==> src/rtl/mic_translator.sv <==
// I2S microphone front end: generates BCLK/LRCLK, collects 16 ten-bit samples
// from one slot and publishes them as a frame. Macro MIC_TRANSLATOR_RIGHT_CH_EN selects the right slot.
module mic_translator (
  input  logic       clk,
  input  logic       reset,
  input  logic       DOUT,
  output logic       LRCLK,
  output logic       BCLK,
  output logic       new_t,
  output logic [9:0] t0,
  output logic [9:0] t1,
  output logic [9:0] t2,
  output logic [9:0] t3,
  output logic [9:0] t4,
  output logic [9:0] t5,
  output logic [9:0] t6,
  output logic [9:0] t7,
  output logic [9:0] t8,
  output logic [9:0] t9,
  output logic [9:0] t10,
  output logic [9:0] t11,
  output logic [9:0] t12,
  output logic [9:0] t13,
  output logic [9:0] t14,
  output logic [9:0] t15
);

`ifdef MIC_TRANSLATOR_RIGHT_CH_EN
  localparam logic SEL_SLOT = 1'b1;
`else
  localparam logic SEL_SLOT = 1'b0;
`endif

  logic [7:0]  cnt_q;
  logic [22:0] shreg_q;
  logic [3:0]  k_q;
  logic        xfer_q;
  logic        new_t_q;
  logic [9:0]  buf_q [16];
  logic [9:0]  t_q   [16];

  logic [4:0]  bit_idx;
  logic        capture;
  logic        last_bit;
  logic        write_en;
  logic [9:0]  sample_d;

  // Capture on the BCLK rising edge (cnt 4s+1 -> 4s+2) inside the data bits of the chosen slot.
  assign bit_idx  = cnt_q[6:2];
  assign capture  = (cnt_q[1:0] == 2'b01) && (cnt_q[7] == SEL_SLOT) &&
                    (bit_idx >= 5'd1) && (bit_idx <= 5'd24);
  assign last_bit = (bit_idx == 5'd24);
  assign write_en = capture && last_bit;
  // The 24th bit is the LSB, so word[23:14] is already sitting in the shift register.
  assign sample_d = shreg_q[22:13];

  always_ff @(posedge clk) begin
    if (reset) begin
      cnt_q   <= 8'd0;
      shreg_q <= 23'd0;
      k_q     <= 4'd0;
      xfer_q  <= 1'b0;
      new_t_q <= 1'b0;
    end else begin
      cnt_q   <= cnt_q + 8'd1;
      new_t_q <= xfer_q;
      xfer_q  <= write_en && (k_q == 4'd15);
      if (capture) begin
        shreg_q <= {shreg_q[21:0], DOUT};
      end
      if (write_en) begin
        k_q <= k_q + 4'd1;
      end
    end
  end

  genvar gi;
  generate
    for (gi = 0; gi < 16; gi++) begin : g_entry
      always_ff @(posedge clk) begin
        if (reset) begin
          buf_q[gi] <= 10'd0;
          t_q[gi]   <= 10'd0;
        end else begin
          if (write_en && (k_q == 4'(gi))) begin
            buf_q[gi] <= sample_d;
          end
          if (xfer_q) begin
            t_q[gi] <= buf_q[gi];
          end
        end
      end
    end
  endgenerate

  assign BCLK  = cnt_q[1];
  assign LRCLK = cnt_q[7];
  assign new_t = new_t_q;
  assign t0  = t_q[0];
  assign t1  = t_q[1];
  assign t2  = t_q[2];
  assign t3  = t_q[3];
  assign t4  = t_q[4];
  assign t5  = t_q[5];
  assign t6  = t_q[6];
  assign t7  = t_q[7];
  assign t8  = t_q[8];
  assign t9  = t_q[9];
  assign t10 = t_q[10];
  assign t11 = t_q[11];
  assign t12 = t_q[12];
  assign t13 = t_q[13];
  assign t14 = t_q[14];
  assign t15 = t_q[15];

endmodule

==> config.mk <==
export PLATFORM = asap7
export DESIGN_NAME = mic_translator
export DESIGN_NICKNAME = d
export VERILOG_FILES = /design/src/rtl/mic_translator.sv
export SDC_FILE = /design/constraint.sdc
export NUM_CORES = 1
export LEC_CHECK = 0
export BUFFER_PORTS_ARGS = -buffer_cell BUFx2_ASAP7_75t_R
export CAP_MARGIN = 30
export CORE_MARGIN = 1.5
export CORE_UTILIZATION = 30
export CORNER = TC
export DETAILED_ROUTE_END_ITERATION = 6
export SLEW_MARGIN = 10
export SYNTH_ARGS = -nofsm -noshare
export SYNTH_HDL_FRONTEND = slang
export SYNTH_SLANG_ARGS = --single-unit
==> constraint.sdc <==
# times in ps, capacitances in fF
create_clock -name clk -period 350 [get_ports clk]
set_input_delay 35 -clock clk [delete_from_list [all_inputs] [get_ports clk]]
set_output_delay 35 -clock clk [all_outputs]
set_load 2 [all_outputs]
Yosys cells after proc, flatten, opt, wreduce, memory -nomap -nowiden

Memories as Yosys holds them, arrays and structs flattened.
Index checks and enable logic that the tools add are counted.

Register bits after elaboration: 37
Latch bits: 0
Bits in writable memories: 320
ROM bits: 0
Logic and storage cells: 167
Memories kept: 2

Add/sub/neg operators: 2
Multipliers: 0
Divide/modulo/power cells: 0
Order comparisons: 2
Eq/ne operators: 17
Shift-type cells: 0
Muxes and demuxes: 85
Bitwise operators: 33
Reductions and logical operators: 21

Memory list:

| name  | words | width | rd ports | clocked after memory_dff | wr ports | line | source |
|---|---|---|---|---|---|---|---|
| buf_q | 16    | 10    | 16       | 0                        | 16       | 39   | `logic [9:0] buf_q [16];` |
| t_q   | 16    | 10    | 16       | 0                        | 16       | 40   | `logic [9:0] t_q [16];` |

Operator list:

| kind                                                                   | count |
|---|---|
| 10-bit 2-to-1 mux                                                      | 32 |
| 1-bit 2-to-1 mux                                                       | 53 |
| 4-bit == test (second input constant)                                  | 8 |
| 1-bit OR                                                               | 32 |
| 1-bit logical AND                                                      | 20 |
| 4-bit by 3-bit == test with 1-bit output (second input constant)       | 4 |
| 8-bit by 1-bit adder with 8-bit output (second input constant)         | 1 |
| 4-bit by 2-bit == test with 1-bit output (second input constant)       | 2 |
| 5-bit == test (second input constant)                                  | 1 |
| 5-bit by 1-bit >= comparator with 1-bit output (second input constant) | 1 |
| 5-bit less-or-equal comparator (second input constant)                 | 1 |
| 4-bit by 1-bit adder with 4-bit output (second input constant)         | 1 |
| 4-bit by 1-bit == test with 1-bit output (second input constant)       | 1 |
| 4-bit logical NOT                                                      | 1 |
| 2-bit by 1-bit == test with 1-bit output (second input constant)       | 1 |
| 1-bit inverter                                                         | 1 |

Depth between registers and ports, before layout

Word-level depth: 10
Gate-level depth with buffers: 7

Worst setup path before layout

No wires, ideal clock.

Kind: register to register
Start point: register cnt_q[6]
End point: memory buf_q[12][9], in the netlist buf_q[1][49]
Setup time: 20.9 ps
Arrival: 262.6 ps
Data required time: 329.1 ps
Path slack: 66.5 ps
Stages on the path, launching flop included: 7
Cell sequence: DFFHQNx1 -> OR2x2 -> OR5x1 -> BUFx6f -> OR4x1 -> BUFx6f -> OAI22x1

RTL lines:

| what                   | line | source |
|---|---|---|
| from (decl)            | 34   | `logic [7:0] cnt_q;` |
| from (signal assigned) | 65   | `cnt_q <= cnt_q + 8'd1;` |
| to (decl)              | 39   |  |

==> results.txt <==
The flow ran to the end, and the final reports show no timing, DRC or antenna violations. Synthesis produced a netlist whose cell count is 1456. The CTS clock-pin slew for the worst setup and hold paths is 19 ps. In the synthesized netlist the dominant register cell turns out to be DFFHQNx1_ASAP7_75t_R. The highest-delay cell along the critical path is OR5x1_ASAP7_75t_R. In this run the number of H-tree levels came out at 1. The worst setup path is launched from a flop.

The clock passes through at most 3 buffers. The average cell area after synthesis is 0.140 um^2. The net count reported at finish is 1557. The placeable core region is 666 um^2. The worst endpoint required time is 421 ps. The last weighted congestion value of the routability-driven placer came out at 0.534.

The setup fix buffers added after clock tree synthesis came out at 0. The endpoint type of the worst setup path is a flop. The smallest clock period supported by the final layout is computed as 337 ps. The number of nets with antenna violations after routing came out at 0. For this run, asynchronously set or reset flops after synthesis account for 0%. The critical path goes through OR2x2, OR5x1, OR3x1, OAI22x1. The part of the cycle the worst path needs is 96.3%. The worst pin sits at a relative slew slack of 50.7%.

In the post-synthesis netlist, the biggest area contributors are DFFHQNx1_ASAP7_75t_R, OAI22x1_ASAP7_75t_R, OA211x2_ASAP7_75t_R, NAND2x1_ASAP7_75t_R, INVx1_ASAP7_75t_R. For the worst-skew pair, the clock arrives at the later sink with an insertion delay of 97 ps. The first TritonRoute pass finished after 4 iterations.

Relative to the synthesized area, the layout overhead comes to 11.0%. Summed over all cells, the static leakage comes to 212 nW. The ratio of cells with drive above 1 in the final layout is 29.1%. In this design, the largest share of critical-path delay is due to simple AND/OR/NAND/NOR gates. The number of pins with negative max-slew slack in the final report came out at 0. The wire length of the first global-routing pass came out at 6560 um.

The remaining design rule violation count is 0. Setup repair after global routing left no endpoint under its margin. The I/O pin total came out at 166. The M4 routed wirelength is 271 um. The total of buffers placed on input and output ports is 165. The detail-routed net length per standard cell is 2.40 um. Across the routed clock network, the largest skew measured is 14.7 ps. The worst hold slack came out at 6.80 ps. The placed wire-length estimate after detailed placement came out at 3110 um.

The pin count of the biggest net entering global routing came out at 62. The routed design uses 2130 um of M3 wire. The power per unit of standard cell area is 9750 nW/um^2. The total of max-cap violations is 0. The aggregate global routing overflow is 0.

The total global routing track utilization is 6.03%. The count of buffering cells on the critical path with inverters included came out at 0. The path type of the worst setup path is flop to flop. The proportion of synthesized chip area in sequential cells came out at 51.2%.

The sum of negative setup slack came out at 0 ps. The violation count after the first detailed-route iteration is 302. The count of endpoints failing hold in the final timing report came out at 0. The total number of yosys warnings is 1.

The library cell occupying the most area in the post-synthesis netlist is DFFHQNx1_ASAP7_75t_R. The maximum operating frequency is 2.97 GHz. The cell area that synthesis handed to floorplanning was 203 um^2. The area fraction of the dominant cell type after synthesis is 51.2%.

The total number of clock tree sinks is 357. The number of failing setup endpoints in the final timing report is 0. The tightest min-delay check is of the input pin to flop type. The die footprint came out at 843 um^2. The data arrival time of the critical path is 408 ps.

The effective utilization at floorplan is 30.5%. The detailed router placed 12494 vias in this run. The distinct cell type count of the synthesized netlist came out at 28. The clock tree from TritonCTS is built. The floorplan die height is 29.0 um. The largest vdd supply drop came out at 3880 uV. After detailed routing, the total wire length is 4340 um. The detailed router put a total of 1810 um of wire on M2.

The count of antenna diodes in the layout is 0. The vias per cell came out at 6.92. The number of standard-cell rows in the floorplan came out at 95. The number of CTS-inserted buffers is 20. The maximum fanout along the worst path came out at 12. The number of global-route vias before repair came out at 11656. The clock root buffer master is BUFx8_ASAP7_75t_R. The net count after synthesis came out at 1459. At the pin with the least slew margin, the transition time is 158 ps. The number of register bits inferred by synthesis came out at 357. The floorplan step set the die width to 29.0 um.

For this run, the slowest stage of the critical path takes 87 ps.
## through the flow
| step | std cells | total power, mW | instance area [um^2] | utilization, % | setup slack, ps |
|---|---|---|---|---|---|
| finish | 1806 | 2.20 | 226 | 33.9 | 13.0 |
| global route | 1806 | 2.24 | 226 | 33.9 | 2.38 |
| CTS | 1806 | 2.21 | 226 | 33.9 | 5.18 |
| detailed placement | 1768 | 1.32 | 216 | 32.4 | 18.9 |
| global placement | 1768 | 1.32 | 216 | 32.4 | 17.8 |
| floorplan | 1456 | 1.31 | 203 | - | 66.5 |
## cells in the final DEF, fill, tap and decap left out, drive strengths merged
master / n
OA211: 162
AO31: 6
XNOR2: 1
OA21: 22
OR3: 18
AND2: 9
NAND3: 1
AND3: 9
OAI22: 150
OAI21: 2
INV: 334
OR4: 6
NOR2: 6
AND5: 8
AND4: 15
XOR2: 1
NAND2: 169
OR5: 5
CKINVDC: 4
DFFHQN: 357
AOI211: 32
OR2: 2
BUF: 236
AO21: 13
## routing by layer
metal / vias up / share of wire, % / GRT usage (%)
M1: 4960 / - / -
M2: 6905 / 42 / 14.3
M3: 503 / 49 / 12.6
M4: 126 / 6.2 / 1.25
M5: 0 / 3.1 / 1.17
M6: 0 / 0 / 0
M7: - / 0 / 0
## path summary, 6_finish.rpt
| check | slack [ps] | cells after the start | endpoint | start |
|---|---|---|---|---|
| worst min-delay path | 7 | 4 | shreg_q[0]$_SDFFE_PP0P_ | DOUT |
| worst max-delay path | 13 | 4 | buf_q[1][23]$_SDFFCE_PN0P_ | cnt_q[6]$_SDFF_PP0_ |
| worst min register to register | 52 | 1 | shreg_q[5]$_SDFFE_PP0P_ | shreg_q[4]$_SDFFE_PP0P_ |
| worst max register to register | 13 | 4 | buf_q[1][23]$_SDFFCE_PN0P_ | cnt_q[6]$_SDFF_PP0_ |
## power by group
part | switching [mW] | leakage, nW | total [mW] | internal [mW]
Clock | 0.444 | 13.1 | 0.926 | 0.482
Sequential | 0.00531 | 78.2 | 1.22 | 1.21
Combinational | 0.0437 | 120 | 0.0583 | 0.0145
Total | 0.493 | 212 | 2.20 | 1.71
## logic make-up after synthesis
group | Yosys count | share of synthesized area, %
xor gates and xnor gates | 2 | 0.158
and+or+nand+nor | 248 | 11.2
buffers and inverters | 462 | 12.2
AOI/OAI and AO/OA | 387 | 25.3
DFF | 357 | 51.2
## cells in the mapped netlist (6+ instances only)
library cell / n
AND4x1_ASAP7_75t_R: 15
AND2x2_ASAP7_75t_R: 9
AND5x1_ASAP7_75t_R: 7
AND3x1_ASAP7_75t_R: 9
BUFx3_ASAP7_75t_R: 31
NAND2x1_ASAP7_75t_R: 169
DFFHQNx1_ASAP7_75t_R: 357
AO31x2_ASAP7_75t_R: 6
OA211x2_ASAP7_75t_R: 162
OA21x2_ASAP7_75t_R: 22
BUFx2_ASAP7_75t_R: 96
INVx1_ASAP7_75t_R: 329
AOI211x1_ASAP7_75t_R: 32
OR3x1_ASAP7_75t_R: 18
NOR2x1_ASAP7_75t_R: 6
OAI22x1_ASAP7_75t_R: 150
AO21x1_ASAP7_75t_R: 13
## worst reg2reg max path, stage by stage, from the launching register on
cell                  delay, ps
DFFHQNx1_ASAP7_75t_R         73
OR2x2_ASAP7_75t_R            39
OR5x1_ASAP7_75t_R            87
OR3x1_ASAP7_75t_R            87
OAI22x1_ASAP7_75t_R          30
## registers in the layout, indices dropped and copies added, names as in the netlist
register  flops
buf_q       160
new_t         1
cnt_q         8
shreg_q      23
k_q           4
xfer_q        1
t_q         160
## area by class of cell
type	count	area, um^2
inverter	331	14.5
clock inverter	7	1.68
timing repair buffer	207	16.1
clock buffer	29	7.81
fill	3115	441
multi-input combinational	637	74.4
tap	238	6.94
sequential	357	104
## what timing repair did
item                                   CTS  global route
gates resized for setup                  0             2
setup endpoints to repair                0            13
endpoints found under the hold margin   23             0
hold buffers                             2             0
Power figures use the tool's default switching activity.
